<file path="config.mk">
export PLATFORM = ihp-sg13g2
export DESIGN_NAME = fifo_sync_flags
export DESIGN_NICKNAME = d
export VERILOG_FILES = /design/src/rtl/fifo_sync_flags.sv
export SDC_FILE = /design/constraint.sdc
export NUM_CORES = 1
export LEC_CHECK = 0
export ABC_CLOCK_PERIOD_IN_PS = 1400
export BUFFER_PORTS_ARGS = -buffer_cell sg13g2_buf_2
export CELL_PAD_IN_SITES_DETAIL_PLACEMENT = 2
export CELL_PAD_IN_SITES_GLOBAL_PLACEMENT = 2
export CORE_MARGIN = 22
export CORE_UTILIZATION = 40
export CTS_CLUSTER_DIAMETER = 60
export DETAILED_ROUTE_END_ITERATION = 10
export HOLD_SLACK_MARGIN = 0.06
export PLACE_DENSITY = 0.72
export SYNTH_ARGS = -nofsm -noshare
export SYNTH_HDL_FRONTEND = slang
export SYNTH_SLANG_ARGS = --single-unit
</file>
<file path="constraint.sdc">
create_clock -name i_clk -period 1.4 [get_ports i_clk]
set_clock_uncertainty 0.15 [all_clocks]
set_input_delay 0.21 -clock i_clk [delete_from_list [all_inputs] [get_ports i_clk]]
set_output_delay 0.21 -clock i_clk [all_outputs]
set_load 0.01 [all_outputs]
</file>
<file path="src/rtl/fifo_sync_flags.sv">
// rtl/fifo_sync_flags.sv - Synchronous single-clock FIFO with threshold flags, occupancy count and sticky errors
//
// Purpose: buffers words between producer and consumer stages sharing one
// clock. Offers programmable almost-full/almost-empty thresholds, an
// occupancy count, standard (registered) or first-word-fall-through read
// mode, and sticky overflow/underflow flags cleared by i_clr_err.
//
// Ports:
//   i_clk          sole clock, rising edge
//   i_rst          asynchronous active-high reset
//   i_cs           chip select; gates i_wr_en and i_rd_en
//   i_wr_en        write request
//   i_rd_en        read request
//   i_clr_err      synchronous clear of o_overflow / o_underflow
//   i_datain       write data
//   o_dataout      read data
//   o_empty        count == 0
//   o_full         count == FIFO_DEPTH
//   o_almost_empty count <= AEMPTY_TH
//   o_almost_full  count >= AFULL_TH
//   o_count        current occupancy
//   o_overflow     sticky: a write was rejected
//   o_underflow    sticky: a read was rejected
module fifo_sync_flags #(
  parameter int DATA_WIDTH = 32,
  parameter int FIFO_DEPTH = 8,
  parameter int AFULL_TH   = 6,
  parameter int AEMPTY_TH  = 2,
  parameter int FWFT       = 0
) (
  input  logic                          i_clk,
  input  logic                          i_rst,
  input  logic                          i_cs,
  input  logic                          i_wr_en,
  input  logic                          i_rd_en,
  input  logic                          i_clr_err,
  input  logic [DATA_WIDTH-1:0]         i_datain,
  output logic [DATA_WIDTH-1:0]         o_dataout,
  output logic                          o_empty,
  output logic                          o_full,
  output logic                          o_almost_empty,
  output logic                          o_almost_full,
  output logic [$clog2(FIFO_DEPTH):0]   o_count,
  output logic                          o_overflow,
  output logic                          o_underflow
);

  localparam int AW = $clog2(FIFO_DEPTH);
  localparam int CW = AW + 1;

  logic [DATA_WIDTH-1:0] r_mem [FIFO_DEPTH];
  logic [AW-1:0]         r_wr_ptr;
  logic [AW-1:0]         r_rd_ptr;
  logic [CW-1:0]         r_count;
  logic                  r_overflow;
  logic                  r_underflow;

  logic w_full;
  logic w_empty;
  logic w_wr_acc;
  logic w_rd_acc;
  logic w_wr_rej;
  logic w_rd_rej;

  // All flags decode straight from the registered count.
  assign w_full   = (r_count == CW'(FIFO_DEPTH));
  assign w_empty  = (r_count == '0);
  assign w_wr_acc = i_cs & i_wr_en & ~w_full;
  assign w_rd_acc = i_cs & i_rd_en & ~w_empty;
  assign w_wr_rej = i_cs & i_wr_en & w_full;
  assign w_rd_rej = i_cs & i_rd_en & w_empty;

  // Storage carries no reset; its contents are meaningless until written.
  always_ff @(posedge i_clk) begin
    if (w_wr_acc) begin
      r_mem[r_wr_ptr] <= i_datain;
    end
  end

  always_ff @(posedge i_clk or posedge i_rst) begin
    if (i_rst) begin
      r_wr_ptr <= '0;
      r_rd_ptr <= '0;
      r_count  <= '0;
    end else begin
      if (w_wr_acc) r_wr_ptr <= r_wr_ptr + 1'b1;
      if (w_rd_acc) r_rd_ptr <= r_rd_ptr + 1'b1;
      case ({w_wr_acc, w_rd_acc})
        2'b10:   r_count <= r_count + 1'b1;
        2'b01:   r_count <= r_count - 1'b1;
        default: r_count <= r_count;
      endcase
    end
  end

  // A new error takes priority over a coincident clear so it is never lost.
  always_ff @(posedge i_clk or posedge i_rst) begin
    if (i_rst) begin
      r_overflow  <= 1'b0;
      r_underflow <= 1'b0;
    end else begin
      if (w_wr_rej)       r_overflow <= 1'b1;
      else if (i_clr_err) r_overflow <= 1'b0;
      if (w_rd_rej)       r_underflow <= 1'b1;
      else if (i_clr_err) r_underflow <= 1'b0;
    end
  end

  generate
    if (FWFT != 0) begin : g_fwft
      // Head word is presented combinationally; forced to zero when empty.
      assign o_dataout = w_empty ? '0 : r_mem[r_rd_ptr];
    end else begin : g_std
      logic [DATA_WIDTH-1:0] r_dataout;
      always_ff @(posedge i_clk or posedge i_rst) begin
        if (i_rst) begin
          r_dataout <= '0;
        end else if (w_rd_acc) begin
          r_dataout <= r_mem[r_rd_ptr];
        end
      end
      assign o_dataout = r_dataout;
    end
  endgenerate

  assign o_empty        = w_empty;
  assign o_full         = w_full;
  assign o_almost_empty = (r_count <= CW'(AEMPTY_TH));
  assign o_almost_full  = (r_count >= CW'(AFULL_TH));
  assign o_count        = r_count;
  assign o_overflow     = r_overflow;
  assign o_underflow    = r_underflow;

endmodule

</file>
==> results of run 1 <==
==> layout by cell type (no fill, tap or decap), drive strengths merged <==
cell	instances
nand2	10
nand4	4
nand3b	2
nand2b	2
a21o	2
xor2	1
dlygate4sd3	37
and2	3
buf	286
mux4	32
and4	1
or2	1
a21oi	4
nor4	5
nor3	4
o21ai	5
and3	1
nor2	4
xnor2	6
dfrbpq	300
mux2	417
tiehi	256
inv	21
nand3	4
nor2b	2
==> cell families after synthesis <==
| family | share of synthesized area |
|---|---|
| flip-flops | 0.581 |
| buffers and inverters | 0.0436 |
| other | 0.000287 |
| multiplexers | 0.348 |
| AND/OR/NAND/NOR | 0.0179 |
| AO/OA/AOI/OAI | 0.00445 |
| XOR/XNOR | 0.00402 |
==> report_power, final <==
part	internal, W	switching, W	total, W
clock network	0.00578	0.00278	0.00856
registers	0.0174	0.00150	0.0189
logic	0.00647	0.00335	0.00981
==> final cells by class <==
type	instances	area, sq um	area share
Multi-Input combinational cell	510	9490	0.293
Clock buffer	61	2530	0.0779
Timing Repair Buffer	262	3710	0.114
Sequential cell	300	14700	0.453
Clock inverter	14	99.8	0.00308
Inverter	7	38.1	0.00117
Tie cell	256	1860	0.0573
==> how the worst max path moves through the flow <==
stage                     startpoint           end  slack, ns  depth (start not counted)
after floorplan           o_count[3]  r_mem[6][10]      -0.08                          7
after global placement       i_wr_en   r_mem[7][4]       -0.1                          8
after detailed placement     i_wr_en   r_mem[7][4]      -0.11                          8
after CTS                 o_count[3]  r_mem[0][19]      -0.02                          7
after global routing      o_count[2]  r_mem[0][19]      -0.08                          7
final                     o_count[3]  r_mem[0][19]      -0.02                          7
==> metrics by stage <==
step | setup slack, ns | area [sq um] | setup TNS, ns | hold WS [ns]
2_1_floorplan | -0.0770 | 27100 | -6.79 | 0.141
3_3_place_gp | -0.0994 | 28700 | -8.08 | 0.133
3_5_place_dp | -0.111 | 28700 | -11.50 | 0.134
4_1_cts | -0.0175 | 32000 | -0.0438 | -0.0166
5_1_grt | -0.0791 | 32400 | -3.18 | -0.0202
6_report | -0.0174 | 32400 | -0.0959 | 0.00924
==> sequential cells by signal (all words and copies together), names as in the netlist <==
register     cells
r_mem          256
o_overflow       1
o_count          4
r_rd_ptr         3
o_dataout       32
r_wr_ptr         3
o_underflow      1
==> worst max-delay path, cell delays in order (launching register included) <==
cell and delay [ns]:
dfrbpq_2 0.18, nor2b_2 0.08, a21o_2 0.17, buf_8 0.09
nor4_2 0.18, buf_2 0.17, buf_8 0.11, mux2_1 0.16
==> repair_timing <==
action | CTS | global route
endpoints found under the hold margin | 260 | 8
setup endpoints to repair | 81 | 160
pin swaps | 2 | 2
setup buffers | 2 | 16
gates resized for setup | 9 | 33
gates cloned | 0 | 0
==> layer usage <==
metal   global-route usage  share of wire  up-vias
Metal1                   -              -     4306
Metal5                   0              0        -
Metal2               0.171           0.55     3641
Metal4                   0        0.00036        0
Metal3               0.114           0.45        4
==> impl_metrics.toml, run 1 <==
[timing]
worst_slew_pin_tran_ns = 0.246
final_period_minus_worst_setup_slack_ns = 1.42
setup_violations = 9
count_of_final_max_slew_check_failures = 0
timing.slew.headroom = 0.902
number_of_max_fanout_violations_in_the_final_report = 0
final_min_period_over_clock_period = 1.01
grt_setup_unrepaired = "yes"
timing_hold_violations_final = 0
post-route-worst-setup-slack_ns = -0.0174
max_freq_mhz = 706

[routing]
total_routed_wire_length_on_the_metal2_layer_mm = 25.9
postRouteWirelength_mm = 47.0
drc = 0
route.detailed.wl_per_inst_microns = 33.3
route.detailed.vias_per_inst = 5.64
route.metal3.wl_mm = 21.1
antenna_left = 0
drtPass1Iterations = 4
vias = 7951
initial_detailed_routing_violation_count = 278
route.metal4.wl_microns = 17

[synth]
yosysTopAreaCellShare = 0.581
yosysWarningCount = 1
synth_most_common_cell = "mux2_1"
ys_types = 32
ys_seq_elements = 300
synth.yosys.seq_area_share = 0.581
total_standard_cell_area_after_synthesis_sq_um = 25300
synthCells = 914
post_synth_most_frequent_cells = "mux2_1 (405), dfrbpq_1 (300), buf_1 (47)"
synth_top_cell_by_area = "dfrbpq_1"
avgSynthCellArea_sq_um = 27.7
netlist_top_cells_area = "dfrbpq_1 (58%), mux2_1 (29%), mux4_1 (4.8%)"
postSynth.topFlopCell = "dfrbpq_1"

[critical_path]
critical_path.max_fanout = 8
cp-end-kind = "flip-flop"
crit_path_start_kind = "flip-flop"
reg2reg_slack_ns = -0.02
critical_register_to_register_path_endpoint = "r_mem[0][19]"
r2r.worst_path.cells = 7
crit_type = "flip-flop to flip-flop"
worstPathArrival_ns = 1.46
r2r-start = "o_count[3]"
critPathRequiredTime_ns = 1.45

[grt]
globalRouteTotalUtil = 0.0697
global_route.overflow_total = 0
wire_length_of_the_first_global_routing_pass_mm = 71.4
grt_pass1_vias = 9418
antenna_violations_before_repair = 0
largest_net_degree_at_the_start_of_global_routing = 9

[finish]
final_cells = 1410
layout.filler_cells = 3458
design.final.nets = 1427
final_layout_size_suffix_gt1_frac = 0.204
final_core_util = 0.518
diodes = 0
syn2layout_area_growth_pct = 28.3

[hold_path]
holdCritPathClass = "input port to flip-flop"
worstHoldPathCells = 2
worst_hold_startpoint = "i_datain[19]"
hold_path_sink = "r_mem[1][19]"

[cts]
cts_tree = "done"
clock_tree.buffer_depth = 3
cts.htree.levels = 3
cts_inserted_buffers = 52
cts_hold_buf = 37
worst_setup_hold_path_clk_slew_ns = 0.03
clkLatencyLatePin_ns = 0.32
cts_root_buf = "buf_8"
cts.sink_count = 300

[status]
outcome = "finished, violations left"
violations_in_the_final_reports = "negative setup slack"

[power_and_ir_drop]
power.static_leakage_nw = 2140
cellPowerDensity_nw_per_um2 = 1150
ir_worst_vdd_mv = 13.4
total_power_w = 0.0372

[floorplan]
initial_core_util = 0.404
design.die.area_sq_um = 87300
tap_cells = 0
dieWidth_microns = 295
design.core.area_sq_um = 62600
die_y_microns = 295
pin_count = 80
std_cell_rows = 66

[run]
timing.max_cap.violations = 0

[placement]
gp_routability_congestion = 0.487
place_inst = 1280
detailed_place_hpwl_mm = 34.1
buffer_ports.inserted = 79
(Power assumes the default switching activity.)
==> inputs of run 2 (changes only) <==
--- a/config.mk
+++ b/config.mk
@@ -13,7 +13,7 @@
 export CORE_UTILIZATION = 40
 export CTS_CLUSTER_DIAMETER = 60
 export DETAILED_ROUTE_END_ITERATION = 10
-export HOLD_SLACK_MARGIN = 0.06
+export HOLD_SLACK_MARGIN = 0.1
 export PLACE_DENSITY = 0.72
 export SYNTH_ARGS = -nofsm -noshare
 export SYNTH_HDL_FRONTEND = slang
==> run 2 against run 1 <==
  * The run now ends clean
  * Register-to-register slack better by 0.02 ns
  * Combinational power is 0.7% lower
  * Critical path depth fell by 1
  * Setup slack better by 0.018 ns
  * Critical endpoint is now o_underflow
  * Highest routed layer unchanged
==> impl_metrics.toml, run 2 (synthesis gave the netlist of run 1 again) <==
[status]
outcome = "finished, final reports clean"

[critical_path]
r2r.worst_path.cells = 6
timing.critical_path.cells = "buf_2 -> nor4_2 -> buf_2 -> nand3_1 -> dlygate4sd3_1 -> o21ai_1"
crit_path_start_kind = "flip-flop"
critical_path.max_fanout = 7
cp.buffers_inverters = 3
critPathSlowestCell = "dlygate4sd3_1"
worstPathArrival_ns = 1.44
critical_register_to_register_path_endpoint = "o_underflow"
worst_path_most_repeated_cell = "buf_2"
crit_cells = 6
crit_type = "flip-flop to flip-flop"
cp-end-kind = "flip-flop"
reg2reg_slack_ns = 0.0004
worst_path_largest_cell_delay_ns = 0.42
critPathRequiredTime_ns = 1.44
r2r-start = "o_count[3]"
cp_top_family = "buffers and inverters"

[placement]
buffer_ports.inserted = 79
gp_routability_congestion = 0.487
placement_stage_cell_area_sq_um = 28700
detailed_place_hpwl_mm = 34.1

[run]
timing.max_cap.violations = 0

[routing]
postRouteWirelength_mm = 46.8
initial_detailed_routing_violation_count = 266
drtPass1Iterations = 4
antenna_left = 0
route.detailed.vias_per_inst = 5.62
vias = 7918
route.detailed.wl_per_inst_microns = 33.2
drc = 0

[hold_path]
holdCritPathClass = "input port to flip-flop"
worst_hold_startpoint = "i_cs"
hold_path_sink = "o_count[3]"
worstHoldPathCells = 6

[floorplan]
dieWidth_microns = 295
initial_core_util = 0.404
pin_count = 80
design.die.area_sq_um = 87300
design.core.area_sq_um = 62600
tap_cells = 0
die_y_microns = 295
std_cell_rows = 66

[finish]
syn2layout_area_growth_pct = 27.5
final_cell_area_sq_um = 32200
diodes = 0
layout_commonest_cell = "mux2_1"
largest_reg_flops = 256
registers.top_by_ff_count = "r_mem"
design.final.nets = 1427
layout.filler_cells = 3477
final_layout_size_suffix_gt1_frac = 0.205
most_used_cells_in_the_layout_excluding_fill_and_tap_cells = "mux2_1 (405), dfrbpq_1 (294), tiehi (256)"

[timing]
count_of_final_max_slew_check_failures = 0
worst_slew_pin_tran_ns = 0.246
grt_setup_unrepaired = "yes"
timing.hold.ws_ns = 0.141
timing_hold_violations_final = 0
timing.slew.headroom = 0.902
number_of_max_fanout_violations_in_the_final_report = 0
final_period_minus_worst_setup_slack_ns = 1.40
max_freq_mhz = 715
setup_violations = 0
final_min_period_over_clock_period = 1.00

[cts]
clkLatencyLatePin_ns = 0.33
cts_root_buf = "buf_8"
cts.sink_count = 300
cts_tree = "done"
worst_setup_hold_path_clk_slew_ns = 0.03
clock_tree.buffer_depth = 3
cts_inserted_buffers = 52
cts.htree.levels = 3

[power_and_ir_drop]
power.static_leakage_nw = 2150
cellPowerDensity_nw_per_um2 = 1150
ir_worst_vdd_mv = 33.8

[grt]
wire_length_of_the_first_global_routing_pass_mm = 71.4
antenna_violations_before_repair = 0
global_route.overflow_total = 0
globalRouteTotalUtil = 0.0697
largest_net_degree_at_the_start_of_global_routing = 9
grt_pass1_vias = 9423
run 2: worst register-to-register path: stages (launching register included):
cell and delay, ns:
dfrbpq_2 0.18, buf_2 0.12, nor4_2 0.13, buf_2 0.13, nand3_1 0.11, dlygate4sd3_1 0.42
o21ai_1 0.04
run 2: report_power, final:
group | internal (W) | switching (W) | total, W
combinational | 0.00641 | 0.00333 | 0.00974
clock | 0.00578 | 0.00278 | 0.00856
sequential | 0.0174 | 0.00150 | 0.0189
run 2: worst max-delay path by stage:
stage,endpoint,startpoint,slack (ns)
4_1_cts,r_mem[0][19],o_count[3],-0.009
6_report,o_underflow,o_count[3],0.0004
3_3_place_gp,r_mem[7][4],i_wr_en,-0.1
3_5_place_dp,r_mem[7][4],i_wr_en,-0.11
2_1_floorplan,r_mem[6][10],o_count[3],-0.08
5_1_grt,o_underflow,o_count[3],-0.07
run 2: per-layer routing:
layer	wire length [microns]	vias to the layer above	track usage
Metal4	26	0	0
Metal2	25800	3610	0.171
Metal1	-	4300	-
Metal5	0	-	0
Metal3	21000	8	0.114
run 2: stage by stage:
stage	power (W)	utilization	setup TNS [ns]	worst slack (ns)	instances
after global routing	0.0388	0.515	-1.39	-0.0745	1410
after detailed placement	0.0286	0.459	-11.50	-0.111	1280
after CTS	0.0374	0.511	-0.00936	-0.00925	1394
final	0.0372	0.515	0	0.000444	1410
after floorplan	0.0257	-	-6.79	-0.0770	1169
after global placement	0.0284	0.459	-8.08	-0.0994	1280
run 2: repair_timing:
| item | 4_1_cts | 5_1_grt |
|---|---|---|
| pin swaps | 2 | 4 |
| hold buffers | 37 | 1 |
| setup endpoints to repair | 81 | 133 |
| resized for setup | 9 | 23 |
| setup buffers | 2 | 15 |
| endpoints found under the hold margin | 264 | 8 |
run 2: layout make-up:
class,instances,area [sq um],area share
clock buffers,61,2530,0.0784
flip-flops and latches,300,14700,0.456
inverters,7,38.1,0.00118
clock inverters,14,99.8,0.00309
tie cells,256,1860,0.0576
multi-input cells,510,9500,0.295
repair buffers,262,3520,0.109
==> inputs of run 3 (changes only) <==
--- a/config.mk
+++ b/config.mk
@@ -11,6 +11,7 @@
 export CELL_PAD_IN_SITES_GLOBAL_PLACEMENT = 2
 export CORE_MARGIN = 22
 export CORE_UTILIZATION = 40
+export CTS_BUF_LIST = sg13g2_buf_4 sg13g2_buf_8
 export CTS_CLUSTER_DIAMETER = 60
 export DETAILED_ROUTE_END_ITERATION = 10
 export HOLD_SLACK_MARGIN = 0.1
==> run 3 against run 2 <==
  * The run now ends with negative setup slack unresolved
  * Via count about the same
  * Combinational power up 0.4%
  * Wire length up 0.26%
  * Sequential cell count unchanged
  * Largest power group unchanged
==> impl_metrics.toml, run 3 (synthesis gave the netlist of run 1 again) <==
[cts]
clkLatencyLatePin_ns = 0.30
clock_tree.buffer_depth = 3
cts.htree.levels = 3
cts_tree = "done"
cts.sink_count = 300
cts_root_buf = "buf_8"
worst_setup_hold_path_clk_slew_ns = 0.03
cts_inserted_buffers = 52

[routing]
vias = 7915
antenna_left = 0
postRouteWirelength_mm = 46.9
route.detailed.vias_per_inst = 5.61
initial_detailed_routing_violation_count = 285
drtPass1Iterations = 4
drc = 0
route.detailed.wl_per_inst_microns = 33.2

[hold_path]
holdCritPathClass = "input port to flip-flop"
hold_path_sink = "r_wr_ptr[2]"
worst_hold_startpoint = "i_cs"
worstHoldPathCells = 5

[critical_path]
reg2reg_slack_ns = -0.02
timing.critical_path.cells = "nor2b_2 -> a21o_2 -> buf_8 -> nor4_2 -> buf_8 -> buf_8 -> mux2_2"
crit_path_start_kind = "flip-flop"
cp.buffers_inverters = 3
worstPathArrival_ns = 1.45
crit_type = "flip-flop to flip-flop"
r2r.worst_path.cells = 7
critPathRequiredTime_ns = 1.43
critical_path.max_fanout = 6
r2r-start = "o_count[3]"
cp-end-kind = "flip-flop"
cp_top_family = "buffers and inverters"
worst_path_most_repeated_cell = "buf_8"
critPathSlowestCell = "nor4_2"
critical_register_to_register_path_endpoint = "r_mem[4][22]"
worst_path_largest_cell_delay_ns = 0.23

[finish]
diodes = 0
most_used_cells_in_the_layout_excluding_fill_and_tap_cells = "mux2_1 (405), dfrbpq_1 (294), tiehi (256)"
largest_reg_flops = 256
final_layout_size_suffix_gt1_frac = 0.200
design.final.nets = 1428
syn2layout_area_growth_pct = 23.3
registers.top_by_ff_count = "r_mem"
final_cell_area_sq_um = 31200
layout_commonest_cell = "mux2_1"

[grt]
grt_pass1_vias = 9406
largest_net_degree_at_the_start_of_global_routing = 9
global_route.overflow_total = 0
wire_length_of_the_first_global_routing_pass_mm = 71.2
groute.layer.metal2.usage = 0.172
grtUsagemetal3 = 0.112
grt.busiest_layer = "Metal2"
antenna_violations_before_repair = 0
grt_use_metal4 = 0
globalRouteTotalUtil = 0.0696

[timing]
max_freq_mhz = 706
timing.setup.tns_ns = -0.0696
worst_slew_pin_tran_ns = 0.253
final_min_period_over_clock_period = 1.01
setup_violations = 13
number_of_max_fanout_violations_in_the_final_report = 0
timing.slew.headroom = 0.899
timing_hold_violations_final = 0
final_period_minus_worst_setup_slack_ns = 1.42
grt_setup_unrepaired = "yes"
post-route-worst-setup-slack_ns = -0.0173
count_of_final_max_slew_check_failures = 0

[power_and_ir_drop]
p_int_w = 0.0269
power_frac_comb = 0.286
power_frac_clock = 0.162
power.static_leakage_nw = 2180
switching_share = 0.211
ir_worst_vdd_mv = 18.5
cellPowerDensity_nw_per_um2 = 1100
sequentialPowerShare = 0.551
net-switching-power_w = 0.00720

[floorplan]
initial_core_util = 0.404
std_cell_rows = 66
tap_cells = 0
design.die.area_sq_um = 87300
dieWidth_microns = 295
pin_count = 80
die_y_microns = 295
design.core.area_sq_um = 62600

[status]
outcome = "finished, violations left"
violations_in_the_final_reports = "negative setup slack"

[placement]
buffer_ports.inserted = 79
detailed_place_hpwl_mm = 34.1
gp_routability_congestion = 0.487
placement_stage_cell_area_sq_um = 28700

[run]
timing.max_cap.violations = 0
==> run 3: changes by cell type in the layout (fill, tap and decap cells not counted), sizes merged <==
cell  previous run  this run
inv             21        23
buf            285       284
==> run 3: tightest hold or removal path, stage by stage <==
cell      delay, ns
buf_2          0.06
nand2_2        0.04
a21o_2         0.09
o21ai_1        0.08
nand2b_1       0.04
==> run 3: how the worst max path moves through the flow <==
stage | start | slack (ns) | endpoint | depth (start not counted)
finish | o_count[3] | -0.02 | r_mem[4][22] | 7
floorplan | o_count[3] | -0.08 | r_mem[6][10] | 7
detailed placement | i_wr_en | -0.11 | r_mem[7][4] | 8
CTS | o_count[3] | 0.0006 | r_mem[3][24] | 6
global placement | i_wr_en | -0.1 | r_mem[7][4] | 8
global route | o_count[3] | -0.07 | r_mem[4][22] | 7
==> run 3: layer usage <==
| metal | wire (microns) | vias up |
|---|---|---|
| Metal5 | 0 | - |
| Metal4 | 40 | 0 |
| Metal3 | 20900 | 6 |
| Metal2 | 25900 | 3605 |
| Metal1 | - | 4304 |
==> run 3: power groups by stage <==
stage          Sequential, W  Clock (W)  Combinational [W]
3_3_place_gp          0.0189          0            0.00950
6_report              0.0188    0.00554            0.00978
5_1_grt               0.0192    0.00595             0.0106
3_5_place_dp          0.0190          0            0.00966
4_1_cts               0.0189    0.00563            0.00982
2_1_floorplan         0.0184          0            0.00725
==> run 3: what timing repair did <==
item | 4_1_cts | 5_1_grt
pin swaps | 2 | 4
hold buffers | 38 | 0
setup buffers | 2 | 16
endpoints found under the hold margin | 262 | 0
setup endpoints to repair | 77 | 220
resized for setup | 5 | 26
==> run 3: final cells by class <==
class	instances	area, sq um
Fill cell	3564	31400
Sequential cell	300	14700
Multi-Input combinational cell	510	9490
Timing Repair Buffer	263	3570
Tie cell	256	1860
Clock buffer	59	1390
Clock inverter	16	129
Inverter	7	38.1
==> run 3: per-stage QoR <==
step / setup slack (ns) / cells / total power (W) / hold slack [ns] / utilization
after floorplan: -0.0770 / 1169 / 0.0257 / 0.141 / -
after global placement: -0.0994 / 1280 / 0.0284 / 0.133 / 0.459
after detailed placement: -0.111 / 1280 / 0.0286 / 0.134 / 0.459
after CTS: 0.000639 / 1395 / 0.0343 / 0.128 / 0.493
after global routing: -0.0728 / 1411 / 0.0357 / 0.122 / 0.498
final: -0.0173 / 1411 / 0.0341 / 0.130 / 0.498
